<file path="config.mk">
export PLATFORM = ihp-sg13g2
export DESIGN_NAME = pair_triple_streak_tracker_flat
export DESIGN_NICKNAME = d
export VERILOG_FILES = /design/src/rtl/pair_triple_streak_tracker_if.sv /design/src/rtl/pair_triple_streak_tracker.sv /design/src/flat_wrapper.sv
export SDC_FILE = /design/constraint.sdc
export NUM_CORES = 1
export LEC_CHECK = 0
export BUFFER_PORTS_ARGS = -buffer_cell sg13g2_buf_2
export CAP_MARGIN = 20
export CORE_AREA = 20 20 83 86
export CTS_CLUSTER_SIZE = 8
export DETAILED_ROUTE_END_ITERATION = 16
export DIE_AREA = 0 0 103 106
export GPL_TIMING_DRIVEN = 0
export RECOVER_POWER = 25
export SLEW_MARGIN = 15
export SYNTH_ARGS = -nofsm -noshare
export SYNTH_HDL_FRONTEND = slang
export SYNTH_SLANG_ARGS = --single-unit
</file>
<file path="constraint.sdc">
create_clock -name clk -period 1.75 [get_ports clk]
set_clock_uncertainty 0.1 [all_clocks]
set_input_delay 0.0875 -clock clk [delete_from_list [all_inputs] [get_ports clk]]
set_output_delay 0.0875 -clock clk [all_outputs]
set_load 0.03 [all_outputs]
</file>
<file path="src/rtl/pair_triple_streak_tracker_if.sv">
// Bundles the detector-result inputs and the tracker status outputs for pair_triple_streak_tracker.
// The producer side uses modport master; the tracker uses modport slave.
interface pair_triple_streak_tracker_if #(
  parameter int p_nbits = 4
);
  logic               in_val;
  logic               in_det;
  logic               clear;
  logic [p_nbits-1:0] count;
  logic [p_nbits-1:0] streak;
  logic [p_nbits-1:0] max_streak;
  logic               alarm;

  modport master (
    output in_val, in_det, clear,
    input  count, streak, max_streak, alarm
  );

  modport slave (
    input  in_val, in_det, clear,
    output count, streak, max_streak, alarm
  );
endinterface

</file>
<file path="src/rtl/pair_triple_streak_tracker.sv">
// Tracks the 2-of-3 detector output: saturating detection count, current and longest streak,
// and a sticky alarm that is raised when the current streak reaches p_thresh.
module pair_triple_streak_tracker #(
  parameter int p_nbits  = 4,
  parameter int p_thresh = 3
) (
  input logic clk,
  input logic rst,
  pair_triple_streak_tracker_if.slave bus
);

  typedef enum logic [1:0] {IDLE, RUN, ALARM} state_e;

  localparam logic [p_nbits-1:0] cSatMax = '1;
  localparam logic [p_nbits-1:0] cThresh = p_nbits'(p_thresh);

  state_e             state_q, state_d;
  logic [p_nbits-1:0] count_q, count_d;
  logic [p_nbits-1:0] streak_q, streak_d;
  logic [p_nbits-1:0] maxStreak_q, maxStreak_d;
  logic [p_nbits-1:0] countInc, streakInc;

  assign countInc  = (count_q  == cSatMax) ? count_q  : count_q  + 1'b1;
  assign streakInc = (streak_q == cSatMax) ? streak_q : streak_q + 1'b1;

  always_comb begin
    state_d     = state_q;
    count_d     = count_q;
    streak_d    = streak_q;
    maxStreak_d = maxStreak_q;

    if (bus.clear) begin
      state_d     = IDLE;
      count_d     = '0;
      streak_d    = '0;
      maxStreak_d = '0;
    end else if (bus.in_val) begin
      if (bus.in_det) begin
        count_d     = countInc;
        streak_d    = streakInc;
        maxStreak_d = (streakInc > maxStreak_q) ? streakInc : maxStreak_q;
      end else begin
        streak_d = '0;
      end

      // ALARM is left only through rst/clear, so a broken run never lowers it.
      case (state_q)
        IDLE: begin
          if (bus.in_det) state_d = (streak_d == cThresh) ? ALARM : RUN;
        end
        RUN: begin
          if (!bus.in_det)               state_d = IDLE;
          else if (streak_d == cThresh)  state_d = ALARM;
        end
        ALARM:   state_d = ALARM;
        default: state_d = IDLE;
      endcase
    end
  end

  always_ff @(posedge clk) begin
    if (rst) begin
      state_q     <= IDLE;
      count_q     <= '0;
      streak_q    <= '0;
      maxStreak_q <= '0;
    end else begin
      state_q     <= state_d;
      count_q     <= count_d;
      streak_q    <= streak_d;
      maxStreak_q <= maxStreak_d;
    end
  end

  assign bus.count      = count_q;
  assign bus.streak     = streak_q;
  assign bus.max_streak = maxStreak_q;
  assign bus.alarm      = (state_q == ALARM);

endmodule

</file>
<file path="src/flat_wrapper.sv">
// flat-port wrapper written by rule: the top's interface ports become plain ports
module pair_triple_streak_tracker_flat 
#(
  parameter int p_nbits  = 4,
  parameter int p_thresh = 3
)
  (clk, rst, bus_in_val, bus_in_det, bus_clear, bus_count, bus_streak, bus_max_streak, bus_alarm);
  pair_triple_streak_tracker_if #(.p_nbits(p_nbits)) bus_i ();
  input logic clk;
  input logic rst;
  input wire logic [$bits(bus_i.in_val)-1:0] bus_in_val;
  input wire logic [$bits(bus_i.in_det)-1:0] bus_in_det;
  input wire logic [$bits(bus_i.clear)-1:0] bus_clear;
  output wire logic [$bits(bus_i.count)-1:0] bus_count;
  output wire logic [$bits(bus_i.streak)-1:0] bus_streak;
  output wire logic [$bits(bus_i.max_streak)-1:0] bus_max_streak;
  output wire logic [$bits(bus_i.alarm)-1:0] bus_alarm;
  assign bus_i.in_val = bus_in_val;
  assign bus_i.in_det = bus_in_det;
  assign bus_i.clear = bus_clear;
  assign bus_count = bus_i.count;
  assign bus_streak = bus_i.streak;
  assign bus_max_streak = bus_i.max_streak;
  assign bus_alarm = bus_i.alarm;
  pair_triple_streak_tracker #(.p_nbits(p_nbits), .p_thresh(p_thresh)) u_core (.clk(clk), .rst(rst), .bus(bus_i));
endmodule
</file>
==> results by group, run 1 <==
Die
  – Die height: 106 um
  – Starting Density: 44.13%
  – Die ar.: 10,920 um2
  – Site Rows: 16
  – # Taps: 0
  – I/O Pins: 18
  – Die Width: 103 um
  – Core Area: 3774 um2

Synth
  – Netlist cell types: 28
  – Compound-Gate Fraction of Synth Area: 18.51%
  – Synth area leaders: dfrbpq_1 (41%), a21oi_1 (6.0%), nand2_1 (5.2%), nor2_1 (5.2%), nand3_1 (4.9%)
  – Xor-xnor portion of the synthesized cell area: 0%
  – Synth cell count leaders: dfrbpq_1 (14), nand2_1 (12), nor2_1 (12)
  – Sequential share of the synthesized area: 41.18%
  – Yosys warning count: 1
  – Mux cell area share after synthesis: 2.179%
  – Main combinational cell family by area after synthesis: simple AND/OR/NAND/NOR gates
  – Synth Register Bits: 14
  – Simple-gate area share of the yosys netlist: 28.98%
  – Leading area contributor after synthesis: dfrbpq_1
  – Cell with the most instances after synthesis: dfrbpq_1
  – Synth top area share: 41.18%
  – Prevailing post-synth register cell: dfrbpq_1
  – Post-synthesis cell count: 118
  – Syn_area_per_cell: 14.12 um2
  – Synth Cell Area: 1666 um2

Global route
  – Gr usage total: 4.344%
  – GRT overflow: 0
  – Largest net degree at the start of global routing: 9
  – First-pass GRT wire length: 5234 um
  – Vias in the first global route: 869
  – Antenna violations before repair: 0

Routing
  – Initial DRC Count: 63
  – First drt pass iteration count: 4
  – Total Wirelength: 3120 um
  – Vias: 884
  – Residual DRC: 0
  – Via density: 5.667
  – WL/cell: 20.00 um
  – Post-route ant nets: 0

Timing
  – Fin crit period: 1.521 ns
  – Setup TNS: 0 ns
  – Actual slew at the worst max-slew pin: 0.2171 ns
  – Peak Freq: 657.6 MHz
  – Max-fanout violation count: 0
  – Final hold vios: 0
  – Number of max-slew violations in the final report: 0
  – RSZ-0062 raised after global routing: no
  – Fin crit share: 86.90%
  – Worst slew margin: 91.34%
  – Final setup viols: 0
  – Worst hold margin: 0.01532 ns

Pwr
  – Cell Pwr Density: 300.4 nW/um2
  – Worst vdd ir: 0.002710 V
  – Pleak: 115.9 nW

Clocking
  – CTS Root Cell: buf_2
  – Cts bufs inserted: 3
  – Cts repair resizes: 0
  – Clk slew on worst S/H paths: 0.09 ns
  – TritonCTS clock tree: built
  – Htree depth: 1
  – Hold_buf cts: 0
  – Post-CTS Setup Bufs: 0
  – Max Buffers Root-to-Sink: 2
  – Worst skew pair latency: 0.18 ns
  – Clk sinks: 14

Min path
  – Worst hold path depth: 2
  – Hold WC Path Type: in2reg

Setup path
  – Cell depth of the worst setup path: 8
  – Maximum fanout along the worst path: 8
  – Req. time, crit path: 1.70 ns
  – WS Path Type: reg2reg
  – Slowest-stage cell, CP: dfrbpq_1
  – CP max stage delay: 0.22 ns
  – Buffers and inverters on the worst path: 2
  – Depth of the most critical reg-to-reg path: 8
  – CP top delay family: compound AO/OA/AOI/OAI gates
  – Crit-path cells: buf_8 -> buf_1 -> and2_2 -> mux2_1 -> a21oi_2 -> a21oi_1 -> a21o_1 -> a221oi_1
  – Reg2reg setup slack: 0.23 ns
  – CP arrival: 1.47 ns
  – Crit. End Element: flip-flop
  – Startpoint types: flip-flop

Place
  – Placed cell area: 1950 um2
  – DP HPWL: 2495 um
  – RePlAce Congestion: 0.5208
  – IO buf count: 17

Cells and area
  – Fillers: 251
  – Area occupied by multi-input gates: 827.4 um2
  – Share of cells above drive strength 1: 16.03%
  – Antenna fix cells: 0
  – Area grow syn2layout: 18.19%
  – Core Util, Final: 52.16%
  – Nets: 163
  – Design area: 1969 um2
  – Sequential cell area: 685.8 um2

Flow run
  – Max-cap viol count: 0

Run status
  – Status: completed
[registers in the layout, summed over array words and instances (netlist names)]
register               count
u_core.bus.streak          4
u_core.bus.max_streak      4
u_core.bus.count           4
u_core.state_q             2
[stage by stage]
stage               setup WS, ns  total power, mW  cells
floorplan                 0.3720           0.4813    131
finish                    0.2293           0.5913    156
global route              0.1089           0.6090    156
detailed placement        0.2371           0.4977    153
global placement          0.3662           0.4963    148
CTS                       0.2033           0.5937    156
[routing by layer]
| layer | routed length [um] | global-route usage, % |
|---|---|---|
| Metal2 | 1648 | 12.00 |
| Metal3 | 1374 | 6.254 |
| Metal4 | 97 | 0 |
| Metal5 | 0 | 0 |
[cell usage in the layout (no fill, tap or decap), drive strengths merged]
| master | instances |
|---|---|
| o21ai | 7 |
| and4 | 1 |
| nor4 | 1 |
| mux2 | 2 |
| a21oi | 14 |
| and2 | 4 |
| dfrbpq | 14 |
| inv | 11 |
| buf | 31 |
| nand2 | 13 |
| a22oi | 3 |
| a21o | 2 |
| nand2b | 6 |
| or2 | 2 |
| nor3 | 3 |
| a221oi | 3 |
| nor2 | 12 |
| nand3 | 9 |
| nor2b | 2 |
| or4 | 2 |
| tiehi | 14 |
[worst paths after layout]
path | start | end
max | u_core.bus.streak[1] | u_core.bus.max_streak[0]
min | bus_in_val | u_core.bus.streak[2]
max reg2reg | u_core.bus.streak[1] | u_core.bus.max_streak[0]
min reg2reg | u_core.state_q[1] | u_core.state_q[1]
[area by class of cell]
class / count / area share [%]
Sequential cell: 14 / 34.84
Multi-Input combinational cell: 86 / 42.03
Buffer: 6 / 4.332
Clock buffer: 3 / 1.382
Inverter: 11 / 3.041
Timing Repair Buffer: 22 / 9.217
Tie cell: 14 / 5.161
[cell families after synthesis]
kind of cell / after synthesis
and+or+nand+nor: 55
buffers and inverters: 17
other: 1
DFF: 14
muxes: 2
AOI/OAI and AO/OA: 29
[power breakdown]
| group | internal [mW] | total (mW) | switching [mW] |
|---|---|---|---|
| Clock | 0.0348 | 0.105 | 0.0699 |
| Sequential | 0.432 | 0.435 | 0.00285 |
| Combinational | 0.0199 | 0.0517 | 0.0318 |
(Power assumes the default switching activity.)
==> run 2: changes to the inputs <==
Settings changed: REMOVE_ABC_BUFFERS from default to 1.
==> results by group, run 2 (synthesized netlist as in run 1, its figures left out) <==
Cells and area
  – Share of cells above drive strength 1: 13.16% (-2.9 points)
  – Area grow syn2layout: 14.38%
  – Final cell count without fillers: 152 (-2.6%)
  – Design area: 1905 um2 (-3.2%)
  – Most frequent cells in the layout: buf_2 (14), dfrbpq_1 (14), tiehi (14)
  – Fillers: 236 (-6.0%)
  – Core Util, Final: 50.48% (-1.7 points)
  – Antenna fix cells: 0 (unchanged)
  – Nets: 159 (-2.5%)

Pwr
  – Pleak: 121.9 nW (+5.2%)
  – Worst vdd ir: 0.001902 V (-30%)
  – Final Power: 0.5818 mW (-1.6%)
  – Cell Pwr Density: 305.4 nW/um2 (+1.7%)

Min path
  – Hold WC Path Type: in2reg

Clocking
  – TritonCTS clock tree: built
  – Hold_buf cts: 1 (+1)
  – Clk sinks: 14 (unchanged)
  – Cts repair resizes: 0 (unchanged)
  – Clk slew on worst S/H paths: 0.08 ns (about the same)
  – Post-CTS Setup Bufs: 0 (unchanged)
  – Htree depth: 1 (unchanged)
  – Worst skew pair latency: 0.18 ns (about the same)
  – CTS Root Cell: buf_2
  – Max Buffers Root-to-Sink: 2 (unchanged)
  – Cts bufs inserted: 3 (unchanged)

Timing
  – Final worst slack: 0.2604 ns (+0.03118 ns)
  – Final setup viols: 0 (unchanged)
  – Actual slew at the worst max-slew pin: 0.1940 ns (-0.02308 ns)
  – Final hold vios: 0 (unchanged)
  – Setup TNS: 0 ns (unchanged)
  – Worst slew margin: 92.26% (+0.92 points)
  – Fin crit share: 85.12% (-1.8 points)
  – Worst hold margin: 0.02943 ns (+0.01412 ns)
  – RSZ-0062 raised after global routing: no
  – Peak Freq: 671.3 MHz (+2.1%)
  – Fin crit period: 1.490 ns (-0.03118 ns)
  – Max-fanout violation count: 0 (unchanged)
  – Number of max-slew violations in the final report: 0 (unchanged)

Setup path
  – CP arrival: 1.42 ns (-0.05 ns)
  – Crit. End Element: flip-flop
  – Startpoint types: flip-flop
  – WS Path Type: reg2reg
  – Maximum fanout along the worst path: 8 (unchanged)
  – Req. time, crit path: 1.68 ns (-0.02 ns)

Global route
  – GRT overflow: 0 (unchanged)
  – Largest net degree at the start of global routing: 9 (unchanged)
  – Gr usage total: 4.229% (-0.12 points)
  – Vias in the first global route: 889 (+2.3%)
  – Antenna violations before repair: 0 (unchanged)
  – First-pass GRT wire length: 5220 um (-0.27%)

Place
  – DP HPWL: 2452 um (-1.7%)
  – Placed cells: 148 (-3.3%)
  – RePlAce Congestion: 0.5017 (-3.7%)
  – Place WS: 0.2958 ns (+0.05870 ns)
  – Placed cell area: 1872 um2 (-4.0%)
  – IO buf count: 17 (unchanged)

Routing
  – Via density: 5.803 (+2.4%)
  – Vias: 882 (-0.23%)
  – WL/cell: 19.96 um (-0.20%)
  – First drt pass iteration count: 4 (unchanged)
  – Total Wirelength: 3034 um (-2.8%)
  – Initial DRC Count: 31 (-51%)
  – Post-route ant nets: 0 (unchanged)
  – Residual DRC: 0 (unchanged)

Die
  – Site Rows: 16 (unchanged)
  – Die height: 106 um (unchanged)
  – Starting Density: 44.13% (unchanged)
  – Core Area: 3774 um2 (unchanged)
  – Die Width: 103 um (unchanged)
  – I/O Pins: 18 (unchanged)
  – Die ar.: 10,920 um2 (unchanged)
  – # Taps: 0 (unchanged)

Flow run
  – Max-cap viol count: 0 (unchanged)

Run status
  – Status: completed
==> run 2: path summary, 6_finish.rpt <==
check / start / to / slack, ns / cells after the start
setup / recovery: u_core.bus.streak[1] / u_core.bus.max_streak[0] / 0.26 / 7
hold / removal: bus_in_det / u_core.state_q[1] / 0.03 / 3
setup reg to reg: u_core.bus.streak[1] / u_core.bus.max_streak[0] / 0.26 / 7
hold reg to reg: u_core.state_q[1] / u_core.state_q[1] / 0.24 / 2
==> run 2: metal layers <==
metal | track usage [%] | routed length [um]
Metal2 | 11.31 | 1570
Metal3 | 6.254 | 1380
Metal4 | 0.1379 | 83
Metal5 | 0 | 0
==> run 2: cell type report <==
cell class | instances | area, um2 | area share (%)
Multi-Input combinational cell | 86 | 827.4 | 43.43
Sequential cell | 14 | 685.8 | 36.00
Timing Repair Buffer | 24 | 203.2 | 10.67
Tie cell | 14 | 101.6 | 5.333
Inverter | 11 | 59.88 | 3.143
Clock buffer | 3 | 27.22 | 1.429
==> run 2: critical path, cell delays in order (launching register included) <==
cell and delay [ns]:
dfrbpq_1 0.23, buf_1 0.17, nand2b_1 0.11, a21oi_1 0.06, or4_1 0.27, a22oi_1 0.15, nand3_1 0.11, a221oi_1 0.15
==> run 2: power by group <==
part           switching [mW]  total [mW]  internal [mW]
registers             0.00296       0.436          0.433
clock network          0.0631      0.0979         0.0346
logic                  0.0313      0.0480         0.0167
total                  0.0973       0.582          0.484
